===== src/rtl/uart_frame_rx.sv =====
// ---------------------------------------------------------------------------
// uart_frame_rx
//   Frame parser sitting behind the uart receive path. It hunts for frames of
//   the form SOF, LEN, LEN payload bytes, CHK. Each frame is held in a local
//   buffer and released downstream only once its checksum has matched.
//   Frames that fail are discarded and reported with a one-cycle drop pulse.
//   The checksum is the 8-bit modular sum of LEN and all payload bytes.
//
// Ports
//   i_clk        clock
//   i_rst        asynchronous active-low reset
//   i_data[7:0]  received byte from the uart
//   i_valid      i_data valid
//   o_ready      byte accepted when i_valid & o_ready (low while draining)
//   i_rxerr      uart line/framing error pulse
//   o_data[7:0]  payload byte released downstream
//   o_valid      o_data valid
//   o_last       marks the final payload byte of a frame
//   i_ready      downstream ready
//   o_len[7:0]   LEN of the frame being released
//   o_drop       one-cycle pulse: frame discarded
//   o_drop_code  0=bad LEN, 1=bad CHK, 2=timeout, 3=line error
// ---------------------------------------------------------------------------
module uart_frame_rx #(
    parameter logic [7:0] SOF_BYTE = 8'hA5,
    parameter int         MAX_LEN  = 16,
    parameter int         TO_CYC   = 100000
) (
    input  logic       i_clk,
    input  logic       i_rst,
    input  logic [7:0] i_data,
    input  logic       i_valid,
    output logic       o_ready,
    input  logic       i_rxerr,
    output logic [7:0] o_data,
    output logic       o_valid,
    output logic       o_last,
    input  logic       i_ready,
    output logic [7:0] o_len,
    output logic       o_drop,
    output logic [1:0] o_drop_code
);

    localparam int IDX_W = (MAX_LEN > 1) ? $clog2(MAX_LEN) : 1;
    localparam int TO_W  = (TO_CYC > 1) ? $clog2(TO_CYC) : 1;

    localparam logic [7:0]      MAX_LEN_B = 8'(MAX_LEN);
    localparam logic [TO_W-1:0] TO_LAST   = TO_W'(TO_CYC - 1);

    localparam logic [1:0] DROP_LEN     = 2'd0;
    localparam logic [1:0] DROP_CHK     = 2'd1;
    localparam logic [1:0] DROP_TIMEOUT = 2'd2;
    localparam logic [1:0] DROP_LINE    = 2'd3;

    typedef enum logic [2:0] {
        ST_HUNT  = 3'd0,
        ST_LEN   = 3'd1,
        ST_PAY   = 3'd2,
        ST_CHK   = 3'd3,
        ST_DRAIN = 3'd4
    } state_t;

    // 8-bit modular checksum accumulation
    function automatic logic [7:0] sum8(input logic [7:0] acc, input logic [7:0] b);
        return acc + b;
    endfunction

    state_t            state_r, state_s;
    logic [7:0]        len_r, len_s;
    logic [7:0]        sum_r, sum_s;
    logic [IDX_W-1:0]  wptr_r, wptr_s;
    logic [IDX_W-1:0]  rptr_r, rptr_s;
    logic [IDX_W-1:0]  rptr_inc_s;
    logic [TO_W-1:0]   idle_r, idle_s;
    logic [7:0]        data_r, data_s;
    logic              valid_r, valid_s;
    logic              last_r, last_s;
    logic              ready_r, ready_s;
    logic              drop_r, drop_s;
    logic [1:0]        code_r, code_s;
    logic              wr_en_s;
    logic              accept_s;
    logic              open_s;
    logic [7:0]        buf_r [MAX_LEN];

    assign accept_s   = i_valid & ready_r;
    // A frame is "open" once SOF has been seen and until CHK is judged.
    assign open_s     = (state_r == ST_LEN) || (state_r == ST_PAY) || (state_r == ST_CHK);
    assign rptr_inc_s = rptr_r + IDX_W'(1);

    // Next-state and next-output logic; line error beats a same-cycle byte,
    // and an accepted byte beats a same-cycle timeout expiry.
    always_comb begin
        state_s = state_r;
        len_s   = len_r;
        sum_s   = sum_r;
        wptr_s  = wptr_r;
        rptr_s  = rptr_r;
        idle_s  = idle_r;
        data_s  = data_r;
        valid_s = valid_r;
        last_s  = last_r;
        drop_s  = 1'b0;
        code_s  = code_r;
        wr_en_s = 1'b0;

        if (open_s && i_rxerr) begin
            state_s = ST_HUNT;
            idle_s  = '0;
            drop_s  = 1'b1;
            code_s  = DROP_LINE;
        end else if (open_s && !accept_s) begin
            if (idle_r == TO_LAST) begin
                state_s = ST_HUNT;
                idle_s  = '0;
                drop_s  = 1'b1;
                code_s  = DROP_TIMEOUT;
            end else begin
                idle_s = idle_r + TO_W'(1);
            end
        end else begin
            case (state_r)
                ST_HUNT: begin
                    idle_s = '0;
                    if (accept_s && (i_data == SOF_BYTE)) begin
                        state_s = ST_LEN;
                    end else begin
                        state_s = ST_HUNT;
                    end
                end
                ST_LEN: begin
                    idle_s = '0;
                    if ((i_data != 8'd0) && (i_data <= MAX_LEN_B)) begin
                        len_s   = i_data;
                        sum_s   = i_data;
                        wptr_s  = '0;
                        state_s = ST_PAY;
                    end else begin
                        state_s = ST_HUNT;
                        drop_s  = 1'b1;
                        code_s  = DROP_LEN;
                    end
                end
                ST_PAY: begin
                    idle_s  = '0;
                    wr_en_s = 1'b1;
                    sum_s   = sum8(sum_r, i_data);
                    if (8'(wptr_r) == (len_r - 8'd1)) begin
                        state_s = ST_CHK;
                    end else begin
                        wptr_s = wptr_r + IDX_W'(1);
                    end
                end
                ST_CHK: begin
                    idle_s = '0;
                    if (i_data == sum_r) begin
                        state_s = ST_DRAIN;
                        rptr_s  = '0;
                        valid_s = 1'b1;
                        data_s  = buf_r[IDX_W'(0)];
                        last_s  = (len_r == 8'd1);
                    end else begin
                        state_s = ST_HUNT;
                        drop_s  = 1'b1;
                        code_s  = DROP_CHK;
                    end
                end
                ST_DRAIN: begin
                    if (i_ready) begin
                        if (last_r) begin
                            state_s = ST_HUNT;
                            valid_s = 1'b0;
                            last_s  = 1'b0;
                        end else begin
                            rptr_s = rptr_inc_s;
                            data_s = buf_r[rptr_inc_s];
                            last_s = (8'(rptr_inc_s) == (len_r - 8'd1));
                        end
                    end else begin
                        state_s = ST_DRAIN;
                    end
                end
                default: begin
                    state_s = ST_HUNT;
                    valid_s = 1'b0;
                    last_s  = 1'b0;
                end
            endcase
        end

        ready_s = (state_s != ST_DRAIN);
    end

    // State, counters and registered outputs
    always_ff @(posedge i_clk or negedge i_rst) begin
        if (!i_rst) begin
            state_r <= ST_HUNT;
            len_r   <= 8'd0;
            sum_r   <= 8'd0;
            wptr_r  <= '0;
            rptr_r  <= '0;
            idle_r  <= '0;
            data_r  <= 8'd0;
            valid_r <= 1'b0;
            last_r  <= 1'b0;
            ready_r <= 1'b1;
            drop_r  <= 1'b0;
            code_r  <= 2'd0;
        end else begin
            state_r <= state_s;
            len_r   <= len_s;
            sum_r   <= sum_s;
            wptr_r  <= wptr_s;
            rptr_r  <= rptr_s;
            idle_r  <= idle_s;
            data_r  <= data_s;
            valid_r <= valid_s;
            last_r  <= last_s;
            ready_r <= ready_s;
            drop_r  <= drop_s;
            code_r  <= code_s;
        end
    end

    // Payload buffer; contents are don't-care until written
    always_ff @(posedge i_clk) begin
        if (wr_en_s) begin
            buf_r[wptr_r] <= i_data;
        end
    end

    assign o_ready     = ready_r;
    assign o_data      = data_r;
    assign o_valid     = valid_r;
    assign o_last      = last_r;
    assign o_len       = len_r;
    assign o_drop      = drop_r;
    assign o_drop_code = code_r;

endmodule


===== config.mk =====
export PLATFORM = ihp-sg13g2
export DESIGN_NAME = uart_frame_rx
export DESIGN_NICKNAME = d
export VERILOG_FILES = /design/src/rtl/uart_frame_rx.sv
export SDC_FILE = /design/constraint.sdc
export NUM_CORES = 1
export LEC_CHECK = 0
export BUFFER_PORTS_ARGS = -buffer_cell sg13g2_buf_2
export CAP_MARGIN = 20
export CORE_MARGIN = 17
export CORE_UTILIZATION = 58
export CTS_BUF_LIST = sg13g2_buf_4 sg13g2_buf_8
export DETAILED_ROUTE_END_ITERATION = 7
export PLACE_DENSITY = 0.78
export SETUP_SLACK_MARGIN = 0.2
export SLEW_MARGIN = 15
export SYNTH_ARGS = -nofsm -noshare
export SYNTH_HDL_FRONTEND = slang
export SYNTH_SLANG_ARGS = --single-unit
export TNS_END_PERCENT = 5

===== constraint.sdc =====
create_clock -name i_clk -period 1.9 [get_ports i_clk]
set_clock_uncertainty 0.1 [all_clocks]
set_input_delay 0.285 -clock i_clk [delete_from_list [all_inputs] [get_ports i_clk]]
set_output_delay 0.285 -clock i_clk [all_outputs]
set_load 0.05 [all_outputs]

; ---- Yosys cells after proc, flatten, opt, wreduce, memory -nomap -nowiden
; Memories as Yosys holds them, arrays and structs flattened.
; Cells that the tools add are included.
[totals]
regBits = 58
ram_bits = 128
in_bits = 13
memories = 1
[memory_table]
columns = memory, depth, word_bits, rd, rd_clocked_by_memory_dff, wr, line
row1 = buf_r, 16, 8, 2, 0, 1, 84  ; logic [7:0] buf_r [MAX_LEN];
[classes]
add_sub_neg = 5
magnitude_cmp = 1
eq_ne = 20
n_mux = 52
bitwise_logic = 4
reduce_logical = 22
[op_table]
columns = op, n
row1 = 17-bit two-way mux, 4
row2 = 8-bit two-way mux, 4
row3 = 8-bit case mux with 2 select lines, 2
row4 = 3-bit two-way mux, 7
row5 = 4-bit two-way mux, 5
row6 = "17-bit by 1-bit adder with 17-bit output, second input constant", 1
row7 = "17-bit equality test, second input constant", 1
row8 = 1-bit two-way mux, 17
row9 = 4-bit by 8-bit equality test with 1-bit output, 2
row10 = 4-bit case mux with 2 select lines, 2
row11 = 3-bit case mux with 5 select lines, 1
row12 = 2-bit two-way mux, 6
row13 = 4-bit AND reduction, 3
row14 = 6-bit AND reduction, 2
row15 = 5-bit AND reduction, 2
row16 = "4-bit by 1-bit adder with 4-bit output, second input constant", 2
row17 = 8-bit adder, 1
row18 = "8-bit by 1-bit equality test with 1-bit output, second input constant", 1
row19 = 8-bit equality test, 1
row20 = "8-bit equality test, second input constant", 1
row21 = "8-bit by 5-bit <= comparator with 1-bit output, second input constant", 1
row22 = "2-bit != test, second input constant", 4
row23 = "4-bit != test, second input constant", 2
row24 = 8-bit nonzero test, 1
row25 = 21 further kinds, 31

; ---- Depth between registers and ports, before layout
; Gate-level depths: netlist of run 1.
[logic_depth]
depth_word = 8
depth_mapped = 11
ltp_nobuf = 7

; ---- Least setup slack after synthesis of run 1
; OpenSTA, ideal clock, no wires.
[synth_timing]
path_type = reg2reg
startpoint = register len_r[0], in the netlist o_len[0]
endpoint = register wptr_r[0]
setup_ns = 0.122
t_arrival_ns = 1.344
t_required_ns = 1.678
setup_slack_ns = 0.334
stages_incl_launch_ff = 9
n_path_buf = 2
period_less_slack_ns = 1.566
cell_sequence = dfrbpq_1 buf_2 xnor2_1 xnor2_1 nand4_1 nor4_2 or2_1 buf_2 mux2_1
[synth_via]
elab_chain_len = 4
[synth_rtl]
columns = item, line
row1 = from (decl), 69  ; logic [7:0] len_r, len_s;
row2 = from (signal assigned), 211  ; len_r <= len_s;
row3 = 8-bit by 1-bit subtractor with 8-bit output, 148  ; if (8'(wptr_r) == (len_r - 8'd1)) begin
row4 = 4-bit by 8-bit equality test with 1-bit output, 148
row5 = 2-bit != test (no source line), n/a
row6 = 5-bit AND reduction (no source line), n/a
row7 = to (signal assigned), 213  ; wptr_r <= wptr_s;
row8 = to (decl), 71  ; logic [IDX_W-1:0] wptr_r, wptr_s;
; Every way passes these cells.
; A chain may end at the register's enable or synchronous reset.

; ---- Worst setup path after layout of run 1
[layout_timing]
startpoint = register rptr_r[1]
endpoint = register data_r[6], in the netlist o_data[6]
[layout_via]
elab_chain_len = 5
[layout_rtl]
columns = item, line
row1 = from (decl), 72  ; logic [IDX_W-1:0] rptr_r, rptr_s;
row2 = from (signal assigned), 214  ; rptr_r <= rptr_s;
row3 = 4-bit by 1-bit adder with 4-bit output, 89  ; assign rptr_inc_s = rptr_r + IDX_W'(1);
row4 = memory read 16 x 8 bit, n/a
row5 = 8-bit two-way mux, 170  ; if (last_r) begin
row6 = 8-bit two-way mux, 169  ; if (i_ready) begin
row7 = 8-bit case mux with 2 select lines, 122  ; case (state_r)
row8 = to (signal assigned), 216  ; data_r <= data_s;
row9 = to (decl), 75  ; logic [7:0] data_r, data_s;
; Every way passes these cells. The select of a mux whose other input is x is not followed.

==> results.md, run 1 <==
* CP max stage delay at 0.39 ns
* Worst-path clk slew at 0.03 ns
* Mux contribution to synthesized area at 0.2227
* XOR/XNOR Fraction of Synth Area at 0.01641
* Wire length of the first global-routing pass at roughly 47 mm
* Worst vdd ir at roughly 6.5 mV
* Primary FF master, synth: dfrbpq_1
* Residual DRC at 0
* Synth area leaders: dfrbpq_1 51%, mux2_1 15%, mux4_1 6.9%
* Initial DRC count at slightly above 300
* Status: finished with violations
* Most frequent cell after synthesis: dfrbpq_1
* Slew Viols, Final at 0
* Most frequent cells after synthesis: 186 x dfrbpq_1, 150 x mux2_1, 53 x o21ai_1
* Main combinational cell family by area after synthesis: multiplexers
* P&R area growth vs syn at 12.90%
* Post-synthesis instance area at 17700 um^2
* Die Width at about 210 um
* Endpoints failing setup at 0
* Final WL at ~30 mm
* Register area share after synthesis at 0.5149
* Post-synthesis simple-gate area fraction at 0.1199
* CTS tree: built
* Share of cells above drive strength 1 at 0.1281
* Fillcell total at around 1300
* Root Driver: buf_8
* Worst Tran Pin Value at about 0.41 ns
* Design area at roughly 20000 um^2
* Final ANT Viol Nets at 0
* Total Die Area at 43540 um^2
* CP max stage cell: buf_1
* Clock Power Share at 0.308
* Register share of total power at 0.564
* Cells after synthesis at about 830
* Num CTS Buffers at between 40 and 50
* Hold wc startpoint: i_ready
* Via count at 6584
* Worst slew margin at 0.8355
* Worst r2r src: rptr_r[1]
* Sw Pwr at roughly 1.8 mW
* Synth cell types at 36
* Internal at around 8.0 mW
* Clock Tree Buf Depth at 3
* P per Cell Area at between 400 and 500 nW/um^2
* Initial antenna violation count at 0
* Failing checks: max-fanout violations
* Critical Path RT at about 2 ns
* MaxCap Viol Count at 0
* Pre-CTS WS at around 0.077 ns
* Vias per cell at slightly above 6
* Crit. End Element: flip-flop
* F_max at 605.7 MHz
* Core ar. at ~30000 um^2
* Largest net degree at the start of global routing at 17
* CP Launch Type: flip-flop
* Post-DP Area at roughly 19000 um^2
* Htree depth at 5
* Net Sw Frac at 0.1809
* Port bufs at 34
* Compound-Gate Fraction of Synth Area at 0.06243
* Initial Util at 0.5971
* Hold Vio Cnt, Final at 0
* Iteration count of the initial detailed-routing pass at 4
* IO Pins at 35
* Hold path depth at 2
* Syn. warnings at 1
* Synth area leader: dfrbpq_1
* Worst r2r dst: o_data[6]
* Cell Rows at 45
* Setup CP Type: flip-flop to flip-flop
* Syn_area_per_cell at 21.27 um^2
* TNS Setup at 0 ns
* Hold slack at around 0.077 ns
* Tapcells at 0
* Post-DP HPWL at 22.15 mm
* Comb pwr share at 0.128
* FF-to-FF path depth at 6
* FF+latch count, synth at approximately 190
* GPL Wtd Cong at around 0.45
* Arrival @ worst endpoint at about 1.7 ns
* Ant. Diodes at 0
* Post-layout nets at between 1000 and 1500
* GRT Residual Overflow at 0
* Overall Power at slightly below 10 mW
* Die Height at between 200 and 250 um
* Worst path cell trace: buf_1, mux4_1, mux2_1, nor2_1, nor4_2, a21o_1
* Min Clock Period, post-route at between 1.5 and 2 ns
* Hold Crit Class: input port to flip-flop
* Wire length per cell at between 20 and 30 um
* Max-fanout violation count at 1
* Total GRT Usage at 0.09414
* Vias in the first global route at 7005
* Pleak at roughly 720 nW
* Crit path max fanout at 8
* Worst Hold Path EP: o_ready
* Reg2reg setup slack at about 0.25 ns
* Synth top area share at 0.5149
* Fin crit share at 0.8689
* Final worst slack at between 0.2 and 0.25 ns
* RSZ-0062 raised after global routing: true
* Latest clock arrival within the worst-skew pair at 0.30 ns
* CTS Sinks at 186
## per-layer routing
| metal | track usage | wire, um | vias up |
|---|---|---|---|
| Metal4 | 0.0009198 | 821 | 2 |
| Metal1 | - | - | 3457 |
| Metal5 | 0 | 15 | - |
| Metal2 | 0.2239 | 15180 | 3005 |
| Metal3 | 0.1583 | 14060 | 120 |
## cell usage in the layout (no fill, tap or decap), drive strengths merged
master,Yosys,layout
nor2b,10,10
xor2,9,9
or2,10,10
and2,19,19
a22oi,6,6
nor3,16,16
a21o,19,19
tiehi,1,128
buf,89,186
o21ai,53,53
and3,2,2
or3,3,3
mux2,150,150
nor4,23,23
and4,3,3
a221oi,10,10
nand2b,7,7
nor2,56,56
inv,20,26
mux4,32,32
nand2,46,46
nand3,17,17
dfrbpq,186,186
a21oi,19,19
xnor2,11,11
nand3b,9,9
nand4,6,6
## cells by family (layout without fill, tap and decap cells)
| family | Yosys count | after routing |
|---|---|---|
| buffers and inverters | 109 | 212 |
| other | 1 | 128 |
| DFF | 186 | 186 |
| AOI/OAI and AO/OA | 107 | 107 |
| muxes | 182 | 182 |
| and+or+nand+nor | 227 | 227 |
| xor gates and xnor gates | 20 | 20 |
## power by group through the flow
stage	clock, mW	sequential [mW]	combinational, mW
after floorplan	0	5.62	0.854
after global placement	0	5.55	1.22
after detailed placement	0	5.54	1.23
after CTS	3.02	5.50	1.24
after global routing	3.18	5.50	1.32
final	3.00	5.50	1.24
## stage by stage
stage,util,std cells
6_report,0.6741,1062
3_3_place_gp,0.6313,1001
3_5_place_dp,0.6313,1001
2_1_floorplan,-,959
4_1_cts,0.6714,1056
5_1_grt,0.6741,1062
## sequential cells by signal (all words and copies together) (netlist names), 2 cells and up
signal and cells:
buf_r 128, idle_r 17, o_data 8, o_len 8, sum_r 8, rptr_r 4
wptr_r 4, state_r 3, o_drop_code 2
## area by class of cell
type	count	area [um^2]	area share
inverters	20	110.7	0.005540
tie cells	128	929.0	0.04650
flip-flops and latches	186	9116	0.4563
repair buffers	137	1156	0.05785
multi-input cells	536	7479	0.3744
clock buffers	49	1156	0.05785
clock inverters	6	32.66	0.001635
## critical path: cells and delay by family (launching register included)
family / cells / cell delay, ns
muxes: 2 / 0.47
DFF: 1 / 0.30
and+or+nand+nor: 2 / 0.15
buffers and inverters: 1 / 0.39
AOI/OAI and AO/OA: 1 / 0.11
## what timing repair did
action,in CTS,in global routing
setup endpoints to repair,0,58
setup buffers,0,6
hold buffers,0,0
resized for setup,0,7
## worst max path at each step
stage	from	end
after floorplan	o_len[0]	wptr_r[0]
final	rptr_r[1]	o_data[6]
after CTS	state_r[1]	o_data[6]
after global routing	state_r[1]	sum_r[2]
after global placement	i_data[5]	o_data[0]
after detailed placement	i_data[5]	o_data[6]
Power figures use the tool's default switching activity.
==> run 2, diff against run 1 <==
- CORE_UTILIZATION: 58 -> 57
- PLACE_DENSITY: 0.78 -> 0.8
- TNS_END_PERCENT: 5 -> 30
- clock period: 1.9 -> 1.5 ns (I/O delays scaled with it)
==> run 2 against run 1 <==
  * Critical path type unchanged
  * Register-to-register slack worse by 0.25 ns
  * Hold slack worse by 0.027 ns
  * Largest power group unchanged
  * Combinational power up 35%
  * The flow finishes with violations (max-fanout violations, negative setup slack)
  * Flip-flop and latch count unchanged
==> results.md, run 2 (synthesis gave the netlist of run 1 again) <==
* Share of cells above drive strength 1 at 0.1868
* GRT Residual Overflow at 0
* Initial antenna violation count at 0
* Htree depth at 5
* Die Width at approximately 210 um
* Core ar. at 30550 um^2
* Clock Tree Buf Depth at 3
* Ant. Diodes at 0
* MaxCap Viol Count at 0
* # hold bufs at CTS at 0
* WL Metal3 at approximately 14 mm
* Most frequent cells in the layout: 170 x dfrbpq_1, 152 x buf_1, 150 x mux2_1, 128 x tiehi, 79 x buf_8
* Hold Crit Class: input port to flip-flop
* Final Non-Filler Cells at ~1200
* Max-fanout violation count at 1
* Arrival @ worst endpoint at around 1.6 ns
* CP max stage cell: dfrbpq_2
* Top reg by flops: buf_r
* RSZ-0062 raised after global routing: true
* Worst path cell trace: nor2_2, and2_2, nand3_1, nor3_2, buf_1, nand2_2, buf_4, mux2_1
* Cell family contributing the most delay on the critical path: simple AND/OR/NAND/NOR gates
* Slew Viols, Final at 0
* CP Launch Type: flip-flop
* Hold slack at 0.04933 ns
* Post-layout nets at approximately 1200
* Port bufs at 34
* Hold Vio Cnt, Final at 0
* Setup CP Type: flip-flop to flip-flop
* CTS Sinks at ~190
* Cell Rows at between 40 and 50
* Critical Path RT at between 1.5 and 2 ns
* Placed instance count at approximately 1100
* Worst-path clk slew at ~0.030 ns
* Overall Power at 12.46 mW
* Num CTS Buffers at 49
* Wl on Metal2 at approximately 18 mm
* Post-DP HPWL at about 23 mm
* Residual DRC at 0
* Latest clock arrival within the worst-skew pair at between 0.3 and 0.4 ns
* IO Pins at 35
* Crit path max fanout at 6
* Worst vdd ir at between 4 and 5 mV
* Pleak at approximately 740 nW
* Worst slew margin at 0.8994
* Commonest non-fill, non-tap cell in the layout: dfrbpq_1
* Final WL at ~33 mm
* Initial Util at 0.5793
* WP buf/inv at 2
* Biggest regs: buf_r x128, idle_r x17
* Min Clock Period, post-route at 1.504 ns
* Worst Tran Pin Value at 0.2521 ns
* Failing checks: max-fanout violations, negative setup slack
* CTS tree: built
* Iteration count of the initial detailed-routing pass at 5
* Initial DRC count at about 540
* Via count at 7306
* Total Die Area at ~44000 um^2
* Endpoints failing setup at 1
* Tapcells at 0
* Vias in the first global route at between 7000 and 8000
* Fin crit share at 1.003
* P per Cell Area at just under 600 nW/um^2
* F_max at 664.9 MHz
* Crit. End Element: flip-flop
* Die Height at 210.2 um
* Wire length of the first global-routing pass at 49.50 mm
* Wire length per cell at 27.97 um
* CP max stage delay at about 0.22 ns
* Max reg flops at approximately 130
* Final ANT Viol Nets at 0
* GPL Wtd Cong at roughly 0.46
* Root Driver: buf_8
* Final worst slack at -0.004018 ns
* Status: finished with violations
* Total GRT Usage at 0.09589
* Metal4 wire length at about 1.3 mm
* Vias per cell at 6.202
* Final Util at 0.7056
* P&R area growth vs syn at 21.81%
* Largest net degree at the start of global routing at 17
-- run 2: changes by cell type in the layout (fill, tap and decap cells not counted), moves of 4 or more --
cell | previous run | this run
a21oi_1 | 19 | 15
nor2_2 | 6 | 10
nor4_1 | 16 | 7
dfrbpq_1 | 184 | 170
nor4_2 | 7 | 16
buf_4 | 4 | 15
and2_1 | 19 | 15
a21oi_2 | 0 | 4
and2_2 | 0 | 4
nor2_1 | 50 | 46
buf_1 | 76 | 152
buf_8 | 51 | 79
dfrbpq_2 | 2 | 16
-- run 2: per-stage QoR --
stage	setup WS, ns	TNS, ns	area [um^2]
2_1_floorplan	0.08995	0	18750
3_3_place_gp	-0.1137	-1.192	19430
3_5_place_dp	-0.1213	-1.484	19430
4_1_cts	0.04195	0	20870
5_1_grt	-0.09419	-1.442	21560
6_report	-0.004018	-0.004018	21560
-- run 2: path summary, 6_finish.rpt --
check	start	end	slack [ns]	depth (start not counted)
setup / recovery	state_r[0]	buf_r[4][2]	-0.004	8
hold / removal	i_ready	o_ready	0.05	2
setup reg to reg	state_r[0]	buf_r[4][2]	-0.004	8
hold reg to reg	o_len[5]	o_len[5]	0.19	1
max in group asynchronous	i_rst	o_len[4]	0.76	3
min in group asynchronous	i_rst	state_r[1]	0.08	1
-- run 2: layout make-up --
cell class / instances / area (um^2)
Inverter: 20 / 121.6
Tie cell: 128 / 929.0
Fill cell: 1231 / 8992
Timing Repair Buffer: 252 / 2527
Clock inverter: 7 / 38.10
Sequential cell: 186 / 9141
Multi-Input combinational cell: 536 / 7642
Clock buffer: 49 / 1156
-- run 2: timing repair --
action                     CTS  global route
pin swaps                   19            46
gates resized for setup     27            63
setup endpoints to repair  172           183
setup buffers               18            41
-- run 2: per-layer routing --
| metal | vias to the layer above | track usage | share of wire |
|---|---|---|---|
| Metal1 | 3679 | - | - |
| Metal2 | 3368 | 0.2481 | 0.54 |
| Metal3 | 255 | 0.1470 | 0.42 |
| Metal4 | 4 | 0 | 0.041 |
| Metal5 | - | 0 | 0.00091 |
-- run 2: power breakdown --
group          internal (mW)  switching, mW  total [mW]
clock                   2.41           1.43        3.84
sequential              6.87         0.0781        6.95
combinational          0.888          0.783        1.67
total                   10.2           2.30        12.5
-- run 2: worst register-to-register path, stage by stage, from the launching register on --
cell and delay, ns:
dfrbpq_2 0.22, nor2_2 0.09, and2_2 0.13, nand3_1 0.15, nor3_2 0.19, buf_1 0.15, nand2_2 0.08, buf_4 0.12
mux2_1 0.15
